==> config.mk <==
export PLATFORM = ihp-sg13g2
export DESIGN_NAME = mcp_tx_arbiter
export DESIGN_NICKNAME = d
export VERILOG_FILES = /design/src/rtl/mcp_arb_pkg.sv /design/src/rtl/mcp_tx_arbiter_rr_pick.sv /design/src/rtl/mcp_tx_arbiter.sv
export SDC_FILE = /design/constraint.sdc
export NUM_CORES = 1
export LEC_CHECK = 0
export BUFFER_PORTS_ARGS = -buffer_cell sg13g2_buf_2
export CORE_MARGIN = 24
export CORE_UTILIZATION = 40
export CTS_BUF_LIST = sg13g2_buf_16
export CTS_CLUSTER_DIAMETER = 200
export DETAILED_ROUTE_END_ITERATION = 16
export PLACE_DENSITY = 0.75
export SLEW_MARGIN = 20
export SYNTH_ARGS = -nofsm -noshare
export SYNTH_HDL_FRONTEND = slang
export SYNTH_HIERARCHICAL = 1
export SYNTH_SLANG_ARGS = --single-unit
export TNS_END_PERCENT = 10
==> constraint.sdc <==
create_clock -name clk -period 1.45 [get_ports clk]
set_clock_uncertainty 0.15 [all_clocks]
set_input_delay 0 -clock clk [delete_from_list [all_inputs] [get_ports clk]]
set_output_delay 0 -clock clk [all_outputs]
set_load 0.005 [all_outputs]
==> src/rtl/mcp_arb_pkg.sv <==
// Shared definitions for the multi-cycle-path transmit arbiter and its channel block.
package mcp_arb_pkg;

  localparam int MCP_DATA_W      = 32;
  localparam int MCP_HOLD_CYCLES = 3;

  typedef enum logic [1:0] {
    IDLE     = 2'd0,
    WAIT_RDY = 2'd1,
    HOLD     = 2'd2
  } mcp_arb_state_t;

  // Index/counter width that never collapses to zero bits.
  function automatic int clog2_min1(input int n);
    return (n > 1) ? $clog2(n) : 1;
  endfunction

endpackage

==> src/rtl/mcp_tx_arbiter_rr_pick.sv <==
// Combinational rotate-priority picker: first set bit of req at or above ptr, wrapping.
module rr_pick
  import mcp_arb_pkg::*;
#(
  parameter int  N_REQ = 4,
  localparam int IW    = clog2_min1(N_REQ)
) (
  input  logic [N_REQ-1:0] req,
  input  logic [IW-1:0]    ptr,
  output logic             valid,
  output logic [IW-1:0]    idx,
  output logic [N_REQ-1:0] onehot
);

  localparam logic [IW:0] N_W = (IW+1)'(N_REQ);

  logic [2*N_REQ-1:0] req_dbl;
  logic [N_REQ-1:0]   rot;
  logic [IW:0]        sum;

  // Doubling req lets a plain shift perform the wrap-around rotation.
  assign req_dbl = {req, req};
  assign rot     = N_REQ'(req_dbl >> ptr);

  always_comb begin
    valid = 1'b0;
    idx   = '0;
    sum   = '0;
    for (int i = 0; i < N_REQ; i++) begin
      if (!valid && rot[i]) begin
        valid = 1'b1;
        sum   = {1'b0, ptr} + (IW+1)'(i);
        if (sum >= N_W) sum = sum - N_W;
        idx   = sum[IW-1:0];
      end
    end
  end

  assign onehot = valid ? (N_REQ'(1) << idx) : '0;

endmodule

==> src/rtl/mcp_tx_arbiter.sv <==
// Round-robin scheduler feeding one multi-cycle-path CDC transmit channel:
// grant, launch on ready, then freeze the word for HOLD_CYCLES before the next grant.
module mcp_tx_arbiter
  import mcp_arb_pkg::*;
#(
  parameter int  N_REQ       = 4,
  parameter int  DATA_W      = MCP_DATA_W,
  parameter int  HOLD_CYCLES = MCP_HOLD_CYCLES,
  localparam int IW          = clog2_min1(N_REQ),
  localparam int HW          = clog2_min1(HOLD_CYCLES)
) (
  input  logic                    clk,
  input  logic                    rst,
  input  logic                    en,
  input  logic [N_REQ-1:0]        req,
  input  logic [N_REQ*DATA_W-1:0] req_data,
  output logic [N_REQ-1:0]        ack,
  input  logic                    ch_ready,
  output logic [DATA_W-1:0]       ch_data,
  output logic                    ch_launch,
  output logic [IW-1:0]           grant_id,
  output logic                    busy
);

  mcp_arb_state_t state_q, state_d;

  logic [IW-1:0]     ptr_q, ptr_d;
  logic [HW-1:0]     hold_q, hold_d;
  logic [IW-1:0]     gid_d;
  logic [DATA_W-1:0] data_d;
  logic [N_REQ-1:0]  ack_d;
  logic              launch_d;

  logic              pick_valid;
  logic [IW-1:0]     pick_idx;
  logic [N_REQ-1:0]  pick_onehot;
  logic [DATA_W-1:0] sel_data;

  rr_pick #(.N_REQ(N_REQ)) u_pick (
    .req    (req),
    .ptr    (ptr_q),
    .valid  (pick_valid),
    .idx    (pick_idx),
    .onehot (pick_onehot)
  );

  always_comb begin
    sel_data = '0;
    for (int k = 0; k < N_REQ; k++) begin
      if (pick_idx == IW'(k)) sel_data = req_data[k*DATA_W +: DATA_W];
    end
  end

  always_comb begin
    state_d  = state_q;
    ptr_d    = ptr_q;
    hold_d   = hold_q;
    gid_d    = grant_id;
    data_d   = ch_data;
    ack_d    = '0;
    launch_d = 1'b0;
    case (state_q)
      IDLE: begin
        if (en && pick_valid) begin
          data_d  = sel_data;
          gid_d   = pick_idx;
          ack_d   = pick_onehot;
          state_d = WAIT_RDY;
        end
      end
      WAIT_RDY: begin
        if (ch_ready) begin
          launch_d = 1'b1;
          hold_d   = HW'(HOLD_CYCLES - 1);
          state_d  = HOLD;
        end
      end
      HOLD: begin
        // Pointer only advances once the word has been safely held.
        if (hold_q == '0) begin
          state_d = IDLE;
          ptr_d   = (grant_id == IW'(N_REQ - 1)) ? '0 : grant_id + IW'(1);
        end else begin
          hold_d = hold_q - HW'(1);
        end
      end
      default: state_d = IDLE;
    endcase
  end

  always_ff @(posedge clk) begin
    if (rst) begin
      state_q   <= IDLE;
      ptr_q     <= '0;
      hold_q    <= '0;
      grant_id  <= '0;
      ch_data   <= '0;
      ack       <= '0;
      ch_launch <= 1'b0;
    end else begin
      state_q   <= state_d;
      ptr_q     <= ptr_d;
      hold_q    <= hold_d;
      grant_id  <= gid_d;
      ch_data   <= data_d;
      ack       <= ack_d;
      ch_launch <= launch_d;
    end
  end

  assign busy = (state_q != IDLE);

endmodule

# ---- Word-level counts from Yosys, hierarchy flattened
# Index checks and enable logic that the tools add are counted.
dict set report op_classes {
  add_sub_neg 9
  bitwise 4
  muxes 24
  n_lt_le_gt_ge 4
  n_shift 2
  n_eq_ne 10
  n_reduce_logical 18
}
# operator count
set ops {}
lappend ops {{$mux 32} 4}
lappend ops {{$mux 2} 13}
lappend ops {{$sub 2x1->2 const B} 5}
lappend ops {{$ge 3x3->1 const B} 3}
lappend ops {{$eq 2x2->1 const B} 4}
lappend ops {{$ne 2x2->1 const B} 4}
lappend ops {{$shr 8x2->4} 1}
lappend ops {{$add 2x2->3 const B} 2}
lappend ops {{$logic_not 2->1} 3}
lappend ops {{$pmux 2 s3} 1}
lappend ops {{$reduce_and 3->1} 2}
lappend ops {{$mux 1} 5}
lappend ops {{$eq 2x1->1 const B} 2}
lappend ops {{$logic_and 1x1->1} 4}
lappend ops {{$not 1->1} 4}
lappend ops {{$pmux 2 s2} 1}
lappend ops {{$reduce_and 2->1} 2}
lappend ops {{$reduce_bool 2->1} 2}
lappend ops {{$reduce_or 4->1} 1}
lappend ops {{$shl 1x2->4 const A} 1}
lappend ops {{$add 2x1->3 const B} 1}
lappend ops {{$ge 2x3->1 const B} 1}
lappend ops {{$logic_not 1->1} 3}
lappend ops {{$add 2x1->2 const B} 1}
lappend ops {{$reduce_or 2->1} 1}
dict set report word_totals {
  in_bits 136
  reg_bits 45
  word_cells 78
}

# ---- Logic depth before layout (Yosys ltp)
# Gate-level depths: netlist of run 1.
dict set report logic_depth {
  word_depth 16
  depth_mapped 8
  ltp_nobuf 6
}

# ---- Modules after synthesis
# The synthesis of run 1 kept the hierarchy.
# module seq_area_each_um2 instances area_each_um2 cells_per_inst
set by_module_without_submodules {}
lappend by_module_without_submodules {mcp_tx_arbiter 2204.5 1 4704.7 198}
lappend by_module_without_submodules {rr_pick 0.0 1 335.6 33}

# ---- Worst setup path before layout of run 1
# OpenSTA, ideal clock, no wires.
dict set report synth_path {
  kind {reg-to-reg}
  startpoint {reg ptr_q[1]}
  endpoint {reg ch_data[13]}
  t_arrival_ns 1.212
  stages_incl_launch_ff 9
  required_time_ns 1.181
  slack_ns -0.031
  setup_ns 0.119
  cell_sequence {dfrbpq_1 buf_16 mux2_1 nor2_1 a221oi_1 buf_4 buf_2 mux4_1 a21o_1}
}
dict set report synth_via {
  elab_chain_cells 16
}
# item line
set synth_lines {}
lappend synth_lines {{start: declaration} mcp_tx_arbiter.sv:27} ;# logic [IW-1:0] ptr_q, ptr_d;
lappend synth_lines {{start signal: assignment} mcp_tx_arbiter.sv:102} ;# ptr_q <= ptr_d;
lappend synth_lines {{branches (longest 10 deep; another with $add 2x1->3)} -}
lappend synth_lines {{$mux 2 *} mcp_tx_arbiter_rr_pick.sv:30} ;# if (!valid && rot[i]) begin
lappend synth_lines {{net pick_idx[0]} mcp_tx_arbiter.sv:35} ;# logic [IW-1:0] pick_idx;
lappend synth_lines {{$logic_not 2->1} mcp_tx_arbiter.sv:50} ;# if (pick_idx == IW'(k)) sel_data = req_data[k*DATA_W +: DATA_W];
lappend synth_lines {{$mux 32 (3 in a row)} mcp_tx_arbiter.sv:50}
lappend synth_lines {{$mux 32 *} mcp_tx_arbiter.sv:50}
lappend synth_lines {{end signal: assignment} mcp_tx_arbiter.sv:105} ;# ch_data <= data_d;
lappend synth_lines {{end: declaration} mcp_tx_arbiter.sv:19} ;# output logic [DATA_W-1:0] ch_data,
# Mark *: on every way through the listed nets, which the timed path passes.
# A chain may end at the register's enable or synchronous reset.

# ---- Worst setup path in the final report of run 1
dict set report layout_path {
  startpoint {reg ptr_q[1]}
  endpoint {reg ch_data[25]}
}
# The elaborated chain is that of the path after synthesis.

==> flow_summary.yaml, run 1 <==
routing:
  drt_wl_total_um: 15000
  drc: 0
  dr_total_vias: 2618
  routed_via_density: 5.35
  drt-initial-drc-count: 137
  antenna_left: 0
  first_pass_iters: 4
  avgRoutedWirePerCell_um: 30.6
clock_tree:
  clk_pin_slew_ns: 0.02
  clock-sinks: 45
  cts.path.max_buffers: 2
  htreeDepth: 3
  cts_tree: "built"
  clkLatencyLatePin_ns: 0.16
  cts_buffers: 9
  root_buffer: "buf_16"
setup_path:
  worst-path-buf-inv: 2
  worstSetupStartpointType: "flip-flop"
  cp_max_fo: 8
  crit_path_cell_trace: "mux2_1, nor2_1, a221oi_1, buf_2, buf_8, mux4_1, a21o_1"
  cp.required_ns: 1.34
  reg2reg_from: "ptr_q[1]$_SDFFE_PP0P_"
  crit_family: "multiplexers"
  r2r_cells: 7
  worstReg2RegEnd: "ch_data[25]$_SDFFE_PP0P_"
  critical_path.slowest_cell: "mux4_1"
  reg2reg_slack_ns: -0.003
  slowest_delay_ns: 0.23
  path_class: "reg2reg"
  endpoint_kind: "flip-flop"
  crit_arrival_ns: 1.35
power:
  powerDensity_nw_per_um2: 492
  p_int_uw: 3130
  combPwrFrac: 0.174
  p_leak_uw: 0.345
  sequentialPowerShare: 0.484
  sw_frac_of_total: 0.174
  pwr-share-clk: 0.342
  peakVddDrop_uv: 8530
  p_switching_uw: 662
place:
  dp_hpwl_um: 12800
  place_congestion: 0.607
  portBuffers: 175
  post_dp_cell_area_sq_um: 7120
  post-place-ws_ns: -0.0172
run_status:
  violations: "setup timing"
  status: "complete, but fails checks"
layout:
  final_area_sq_um: 7720
  nets: 624
  drive_above_1_share: 0.425
  final_cell_mix: "buf_2, tiehi, dfrbpq_1"
  diodes: 0
  nFillCells: 630
  final_util: 0.630
  mostFrequentLayoutCell: "buf_2"
  syn_to_final_growth_pct: 53.2
synthesis:
  ys_warn_count: 4
  synth_cell_types: 28
  synth_area_sq_um: 5040
  synthCells: 231
  synth_seq_cells: 45
  avgSynthCellArea_sq_um: 21.8
  ys_seq_area_frac: 0.437
grt:
  use_metal4: 0
  grtUsageTotal: 0.0766
  grtUsagemetal3: 0.115
  use_metal2: 0.201
  antenna_found_initial: 0
  grt_overflow_total: 0
  grt_first_pass_wirelength_um: 21500
  grt_start_max_net_pins: 9
  busiest_layer: "Metal2"
  grt_pass1_vias: 2833
min_path:
  hold_end: "ack[3]$_SDFF_PP0_"
  holdPathStages: 5
  worstHoldStart: "req[1]"
  hp-class: "in2reg"
timing:
  hold_violations: 0
  period_minus_slack_ns: 1.45
  relSlewSlack: 0.901
  final-setup-viol-count: 2
  whs_ns: 0.0239
  min_period_over_period: 1.00
  fmax_mhz: 688
  drv_fanout: 0
  layout_setup_ws_ns: -0.00272
  grt_setup_unrepaired: "true"
  worst_pin_slew_ns: 0.247
  slew_violations: 0
floorplanning:
  core_area_sq_um: 12300
  row_count: 29
  die_h_um: 160
  die_w_um: 160
  start_util: 0.411
  die_area_sq_um: 25700
  tap_cells: 0
  ios: 176
job:
  drv_cap: 0
==> Yosys cell counts <==
cell type / number / share of area
dfrbpq_1: 45 / 0.44
and2_1: 37 / 0.067
a21o_1: 32 / 0.081
mux4_1: 32 / 0.24
a21oi_1: 11 / 0.020
nor2b_1: 8 / 0.014
inv_1: 7 / 0.0076
nand2_1: 7 / 0.010
nor2_1: 7 / 0.010
o21ai_1: 7 / 0.013
buf_1: 4 / 0.0058
buf_2: 4 / 0.0072
buf_4: 4 / 0.012
nand2b_1: 4 / 0.0072
buf_8: 3 / 0.014
mux2_1: 3 / 0.011
a221oi_1: 2 / 0.0058
a22oi_1: 2 / 0.0043
nor2_2: 2 / 0.0043
nor3_1: 2 / 0.0036
buf_16: 1 / 0.0090
nand2_2: 1 / 0.0022
nand3b_1: 1 / 0.0025
nand4_1: 1 / 0.0022
nor2b_2: 1 / 0.0025
or2_1: 1 / 0.0018
tiehi: 1 / 0.0014
xor2_1: 1 / 0.0029
==> tightest hold or removal path, stage by stage <==
cell     delay, ns
buf_2         0.07
nor2_1        0.05
o21ai_1       0.09
nor2_1        0.03
and2_1        0.06
==> worst max-delay path by stage <==
stage                                to                  start  slack, ns  depth (start not counted)
6_report       ch_data[25]$_SDFFE_PP0P_  ptr_q[1]$_SDFFE_PP0P_     -0.003                          7
4_1_cts        ch_data[25]$_SDFFE_PP0P_  ptr_q[1]$_SDFFE_PP0P_     -0.006                          7
2_1_floorplan   ch_data[0]$_SDFFE_PP0P_  ptr_q[1]$_SDFFE_PP0P_      -0.02                          8
3_3_place_gp    ch_data[3]$_SDFFE_PP0P_  ptr_q[1]$_SDFFE_PP0P_       0.03                          7
3_5_place_dp    ch_data[0]$_SDFFE_PP0P_  ptr_q[1]$_SDFFE_PP0P_      -0.02                          7
5_1_grt        ch_data[16]$_SDFFE_PP0P_  ptr_q[1]$_SDFFE_PP0P_      -0.08                          8
==> cell families after synthesis <==
group | share of synthesized area
multiplexers | 0.253
buffers and inverters | 0.0551
AND/OR/NAND/NOR | 0.127
XOR/XNOR | 0.00288
other | 0.00144
AO/OA/AOI/OAI | 0.123
flip-flops | 0.437
==> through the flow <==
stage / power, uW / setup TNS [ns] / cells
finish: 3800 / -0.00405 / 489
global route: 3930 / -1.36 / 489
CTS: 3810 / -0.0151 / 485
detailed placement: 2490 / -0.0664 / 465
global placement: 2470 / 0 / 465
floorplan: 2200 / -0.228 / 275
==> layer usage <==
layer	up-vias	wire length [um]
Metal1	1388	-
Metal2	1179	8360
Metal3	51	6350
Metal4	0	262
Metal5	-	0
==> layout make-up <==
| class | instances | area (sq um) | share of cell area |
|---|---|---|---|
| Clock buffer | 9 | 408 | 0.0529 |
| Clock inverter | 3 | 16.3 | 0.00211 |
| Inverter | 7 | 38.1 | 0.00493 |
| Multi-Input combinational cell | 162 | 2550 | 0.330 |
| Sequential cell | 45 | 2210 | 0.286 |
| Tie cell | 45 | 327 | 0.0423 |
| Timing Repair Buffer | 218 | 2170 | 0.281 |
==> sequential cells by signal (all words and copies together), names as in the netlist <==
| name | flops |
|---|---|
| hold_q | 2 |
| ch_launch | 1 |
| state_q | 2 |
| ch_data | 32 |
| grant_id | 2 |
| ptr_q | 2 |
| ack | 4 |
==> what timing repair did <==
action	CTS	global route
setup endpoints to repair	13	27
endpoints found under the hold margin	10	0
hold buffers	7	0
setup buffers	1	4
pin swaps	0	1
resized for setup	2	2
==> power groups by stage <==
stage / clock network (uW) / logic, uW / registers (uW)
floorplan: 0 / 354 / 1840
finish: 1300 / 662 / 1840
detailed placement: 0 / 643 / 1850
global placement: 0 / 629 / 1840
global route: 1370 / 711 / 1840
CTS: 1320 / 656 / 1840
(Power assumes the default switching activity.)
==> run 2, diff against run 1 <==
--- a/config.mk
+++ b/config.mk
@@ -11,7 +11,7 @@
 export CTS_BUF_LIST = sg13g2_buf_16
 export CTS_CLUSTER_DIAMETER = 200
 export DETAILED_ROUTE_END_ITERATION = 16
-export PLACE_DENSITY = 0.75
+export PLACE_DENSITY = 0.72
 export SLEW_MARGIN = 20
 export SYNTH_ARGS = -nofsm -noshare
 export SYNTH_HDL_FRONTEND = slang
==> constraint.sdc (replaced) <==
create_clock -name clk -period 1.85 [get_ports clk]
set_clock_uncertainty 0.15 [all_clocks]
set_input_delay 0 -clock clk [delete_from_list [all_inputs] [get_ports clk]]
set_output_delay 0 -clock clk [all_outputs]
set_load 0.005 [all_outputs]
==> run 2 against run 1 <==
The run now ends clean; via count is 2.5% lower; highest routed layer unchanged; die area unchanged; clock power is 22% lower; setup slack improved by 0.19 ns; combinational power shrank 27%; hold slack better by 0.0086 ns.
==> flow_summary.yaml, run 2 (synthesized netlist as in run 1, its figures left out) <==
layout:
  final_cell_mix: "buf_2, dfrbpq_1, tiehi"
  diodes: 0
  syn_to_final_growth_pct: 48.3
  largest_reg_flops: 32
  nets: 618
  top_register: "ch_data"
  final_area_sq_um: 7470
  final_util: 0.610
  mostFrequentLayoutCell: "buf_2"
  drive_above_1_share: 0.404
  reg_top3: "ch_data (32), ack (4)"
routing:
  routed_via_density: 5.29
  drc: 0
  dr_total_vias: 2553
  antenna_left: 0
  drt-initial-drc-count: 100
  avgRoutedWirePerCell_um: 29.5
  first_pass_iters: 4
  drt_wl_total_um: 14200
setup_path:
  r2r_cells: 7
  endpoint_kind: "flip-flop"
  cp.required_ns: 1.74
  path_class: "in2reg"
  path_depth: 9
  critical_path.slowest_cell: "dlygate4sd3_1"
  crit_family: "buffers and inverters"
  crit_top_cell: "buf_2"
  worst-path-buf-inv: 4
  slowest_delay_ns: 0.35
  crit_arrival_ns: 1.55
  crit_path_cell_trace: "dlygate4sd3_1, buf_2, mux2_1, nor2_1, a221oi_1, buf_2, buf_1, mux4_1, a21o_1"
  cp_max_fo: 7
  worstSetupStartpointType: "primary input"
floorplanning:
  die_area_sq_um: 25700
  die_h_um: 160
  tap_cells: 0
  die_w_um: 160
  ios: 176
  start_util: 0.411
  row_count: 29
  core_area_sq_um: 12300
min_path:
  hp-class: "in2reg"
  holdPathStages: 5
timing:
  min_period_over_period: 0.899
  setup_tns_ns: 0
  period_minus_slack_ns: 1.66
  slew_violations: 0
  worst_pin_slew_ns: 0.312
  grt_setup_unrepaired: "false"
  drv_fanout: 0
  hold_violations: 0
  final-setup-viol-count: 0
  relSlewSlack: 0.875
  fmax_mhz: 601
place:
  place_congestion: 0.616
  portBuffers: 175
  dp_hpwl_um: 12400
  post_dp_cell_area_sq_um: 6950
clock_tree:
  htreeDepth: 3
  postCtsSetupBuffers: 0
  clk_pin_slew_ns: 0.02
  cts_tree: "built"
  clkLatencyLatePin_ns: 0.16
  ctsResizeCount: 0
  root_buffer: "buf_16"
  clock-sinks: 45
  cts_buffers: 9
  cts.path.max_buffers: 2
power:
  p_switching_uw: 507
  sequentialPowerShare: 0.491
  sw_frac_of_total: 0.173
  powerDensity_nw_per_um2: 392
  peakVddDrop_uv: 3340
  p_int_uw: 2420
  p_leak_uw: 0.352
  pwr-share-clk: 0.345
  combPwrFrac: 0.164
job:
  drv_cap: 0
grt:
  busiest_layer: "Metal2"
  grt_start_max_net_pins: 9
  use_metal2: 0.187
  use_metal4: 0
  grtUsagemetal3: 0.112
  grt_pass1_vias: 2775
  grt_first_pass_wirelength_um: 20600
  antenna_found_initial: 0
  grt_overflow_total: 0
  grtUsageTotal: 0.0728
run_status:
  status: "completed"
## run 2: timing repair
action,CTS,global route
endpoints found under the hold margin,9,0
endpoints found under the setup margin,0,0
hold buffers,6,0
## run 2: power groups by stage
stage          Clock (uW)  Sequential [uW]  Combinational, uW
2_1_floorplan           0             1450                276
3_3_place_gp            0             1450                467
3_5_place_dp            0             1450                474
4_1_cts              1030             1440                484
5_1_grt              1060             1450                520
6_report             1010             1440                480
## run 2: worst reg2reg max path: stages, from the launching register on
cell,delay (ns)
dfrbpq_1,0.23
mux2_1,0.17
nor2_1,0.04
a221oi_1,0.12
buf_2,0.14
buf_1,0.26
mux4_1,0.30
a21o_1,0.13
## run 2: metrics by stage
stage / power (uW) / hold WS [ns] / setup WS [ns] / instances
floorplan: 1720 / -0.0626 / 0.369 / 275
detailed placement: 1920 / -0.00572 / 0.184 / 465
global placement: 1910 / -0.00752 / 0.258 / 465
global route: 3030 / 0.0296 / 0.0476 / 483
finish: 2930 / 0.0325 / 0.186 / 483
CTS: 2950 / 0.00978 / 0.166 / 483
## run 2: final cells by class
cell class	count	area (sq um)
fillers	652	4790
clock buffers	9	408
tie cells	45	327
flip-flops and latches	45	2200
multi-input cells	162	2550
clock inverters	3	16.3
inverters	7	38.1
repair buffers	212	1930
## run 2: worst paths after layout
check | endpoint | slack, ns | start
setup reg to reg | ch_data[25]$_SDFFE_PP0P_ | 0.20 | ptr_q[1]$_SDFFE_PP0P_
hold reg to reg | hold_q[0]$_SDFFE_PP0P_ | 0.18 | hold_q[1]$_SDFFE_PP0P_
setup / recovery | ch_data[25]$_SDFFE_PP0P_ | 0.19 | req[3]
hold / removal | ack[3]$_SDFF_PP0_ | 0.03 | req[2]
## run 2: metal layers
layer / wire [um] / share of wire
Metal5: 0 / 0
Metal4: 301 / 0.021
Metal3: 6150 / 0.43
Metal2: 7790 / 0.55
==> run 3, diff against run 2 <==
==> constraint.sdc (replaced) <==
create_clock -name clk -period 1.6 [get_ports clk]
set_clock_uncertainty 0.15 [all_clocks]
set_input_delay 0 -clock clk [delete_from_list [all_inputs] [get_ports clk]]
set_output_delay 0 -clock clk [all_outputs]
set_load 0.005 [all_outputs]
==> run 3 against run 2 <==
Die area did not move; hold slack improved by 0.0061 ns; highest routed layer unchanged; clock power is 16% higher; non-clock buffer count rose by 1; largest power group unchanged; critical endpoint is now ch_data[2]$_SDFFE_PP0P_; clock-buffer cell count did not move.
==> flow_summary.yaml, run 3 (synthesized netlist as in run 1, its figures left out) <==
setup_path:
  path_depth: 8
  cp-startpoint: "ptr_q[1]$_SDFFE_PP0P_"
  critical_path.slowest_cell: "dfrbpq_1"
  slowest_delay_ns: 0.23
  crit_path_cell_trace: "mux2_1, nor2_1, a221oi_1, buf_2, buf_8, buf_1, mux4_1, a21o_1"
  endpoint_kind: "flip-flop"
  reg2reg_slack_ns: 0.08
  worstReg2RegEnd: "ch_data[2]$_SDFFE_PP0P_"
  path_class: "reg2reg"
  cp_max_fo: 8
  crit_arrival_ns: 1.42
  cp.required_ns: 1.49
  worst-path-buf-inv: 3
  reg2reg_from: "ptr_q[1]$_SDFFE_PP0P_"
  r2r_cells: 8
  crit_end: "ch_data[2]$_SDFFE_PP0P_"
  worstSetupStartpointType: "flip-flop"
  crit_family: "buffers and inverters"
layout:
  diodes: 0
  drive_above_1_share: 0.411
  reg_top3: "ch_data (32), ack (4)"
  fin_cells: 484
  nets: 619
  top_register: "ch_data"
  syn_to_final_growth_pct: 50.3
  mostFrequentLayoutCell: "buf_2"
  final_cell_mix: "buf_2, dfrbpq_1, tiehi"
  nFillCells: 637
  largest_reg_flops: 32
routing:
  antenna_left: 0
  route.metal4.wl_um: 383
  first_pass_iters: 4
  dr_total_vias: 2542
  routed_via_density: 5.25
  drc: 0
  drt_wl_total_um: 14600
  wl_metal3_um: 6280
  avgRoutedWirePerCell_um: 30.1
  drt-initial-drc-count: 123
  wl_metal2_um: 7900
floorplanning:
  ios: 176
  die_area_sq_um: 25700
  core_area_sq_um: 12300
  die_w_um: 160
  start_util: 0.411
  tap_cells: 0
  die_h_um: 160
  row_count: 29
timing:
  worst_pin_slew_ns: 0.245
  relSlewSlack: 0.902
  fmax_mhz: 657
  period_minus_slack_ns: 1.52
  whs_ns: 0.0386
  grt_setup_unrepaired: "true"
  layout_setup_ws_ns: 0.0775
  hold_violations: 0
  slew_violations: 0
  drv_fanout: 0
  setup_tns_ns: 0
  final-setup-viol-count: 0
  min_period_over_period: 0.952
clock_tree:
  postCtsSetupBuffers: 0
  clk_pin_slew_ns: 0.02
  clock-sinks: 45
  cts_buffers: 9
  htreeDepth: 3
  root_buffer: "buf_16"
  cts_tree: "built"
  cts.path.max_buffers: 2
  clkLatencyLatePin_ns: 0.16
power:
  powerDensity_nw_per_um2: 449
  p_leak_uw: 0.349
  peakVddDrop_uv: 6330
  total_power_uw: 3400
grt:
  grt_first_pass_wirelength_um: 21100
  antenna_found_initial: 0
  grt_overflow_total: 0
  grt_start_max_net_pins: 9
  grt_pass1_vias: 2887
  grtUsageTotal: 0.0749
min_path:
  hp-class: "in2reg"
place:
  place_congestion: 0.613
  post-place-ws_ns: 0.0651
  portBuffers: 175
  dp_hpwl_um: 12500
  dp.cells: 465
run_status:
  status: "completed"
job:
  drv_cap: 0
## run 3: cell types whose count changed in the layout (fill, tap and decap cells not counted), sizes merged
cell / before / now
dlygate4sd3: 6 / 7
## run 3: layout make-up
cell class                      count  area [sq um]  area share
Clock buffer                        9           408      0.0539
Clock inverter                      3          16.3     0.00216
Inverter                            7          38.1     0.00503
Multi-Input combinational cell    162          2550       0.337
Sequential cell                    45          2200       0.291
Tie cell                           45           327      0.0431
Timing Repair Buffer              213          2030       0.268
## run 3: worst reg2reg max path, stage by stage, from the launching register on
cell and delay (ns):
dfrbpq_1 0.23, mux2_1 0.17, nor2_1 0.04, a221oi_1 0.11, buf_2 0.20, buf_8 0.14, buf_1 0.10, mux4_1 0.15
a21o_1 0.12
## run 3: report_power, final
group          switching [uW]  internal (uW)
clock network             343            822
registers                28.4           1640
logic                     213            361
total                     584           2820
## run 3: per-stage QoR
stage	area (sq um)	utilization
after floorplan	5360	-
after global placement	7020	0.573
after detailed placement	7030	0.574
after CTS	7570	0.618
after global routing	7580	0.618
final	7580	0.618
## run 3: metal layers
layer | GRT usage | vias up | share of wire
Metal5 | 0 | - | 0
Metal2 | 0.186 | 1120 | 0.54
Metal1 | - | 1373 | -
Metal4 | 0.00402 | 0 | 0.026
Metal3 | 0.118 | 49 | 0.43
## run 3: worst min path at each step
stage | start | end | depth (start not counted)
4_1_cts | req[2] | ack[2]$_SDFF_PP0_ | 4
3_5_place_dp | rst | grant_id[0]$_SDFFE_PP0P_ | 2
6_report | req[2] | ack[2]$_SDFF_PP0_ | 4
3_3_place_gp | rst | grant_id[0]$_SDFFE_PP0P_ | 2
2_1_floorplan | ch_ready | ch_launch$_SDFF_PP0_ | 2
5_1_grt | req_data[25] | ch_data[25]$_SDFFE_PP0P_ | 3
## run 3: repair_timing
action / CTS / global route
resized for setup: 0 / 1
endpoints found under the setup margin: 0 / 4
hold buffers: 7 / 0
endpoints found under the hold margin: 10 / 0
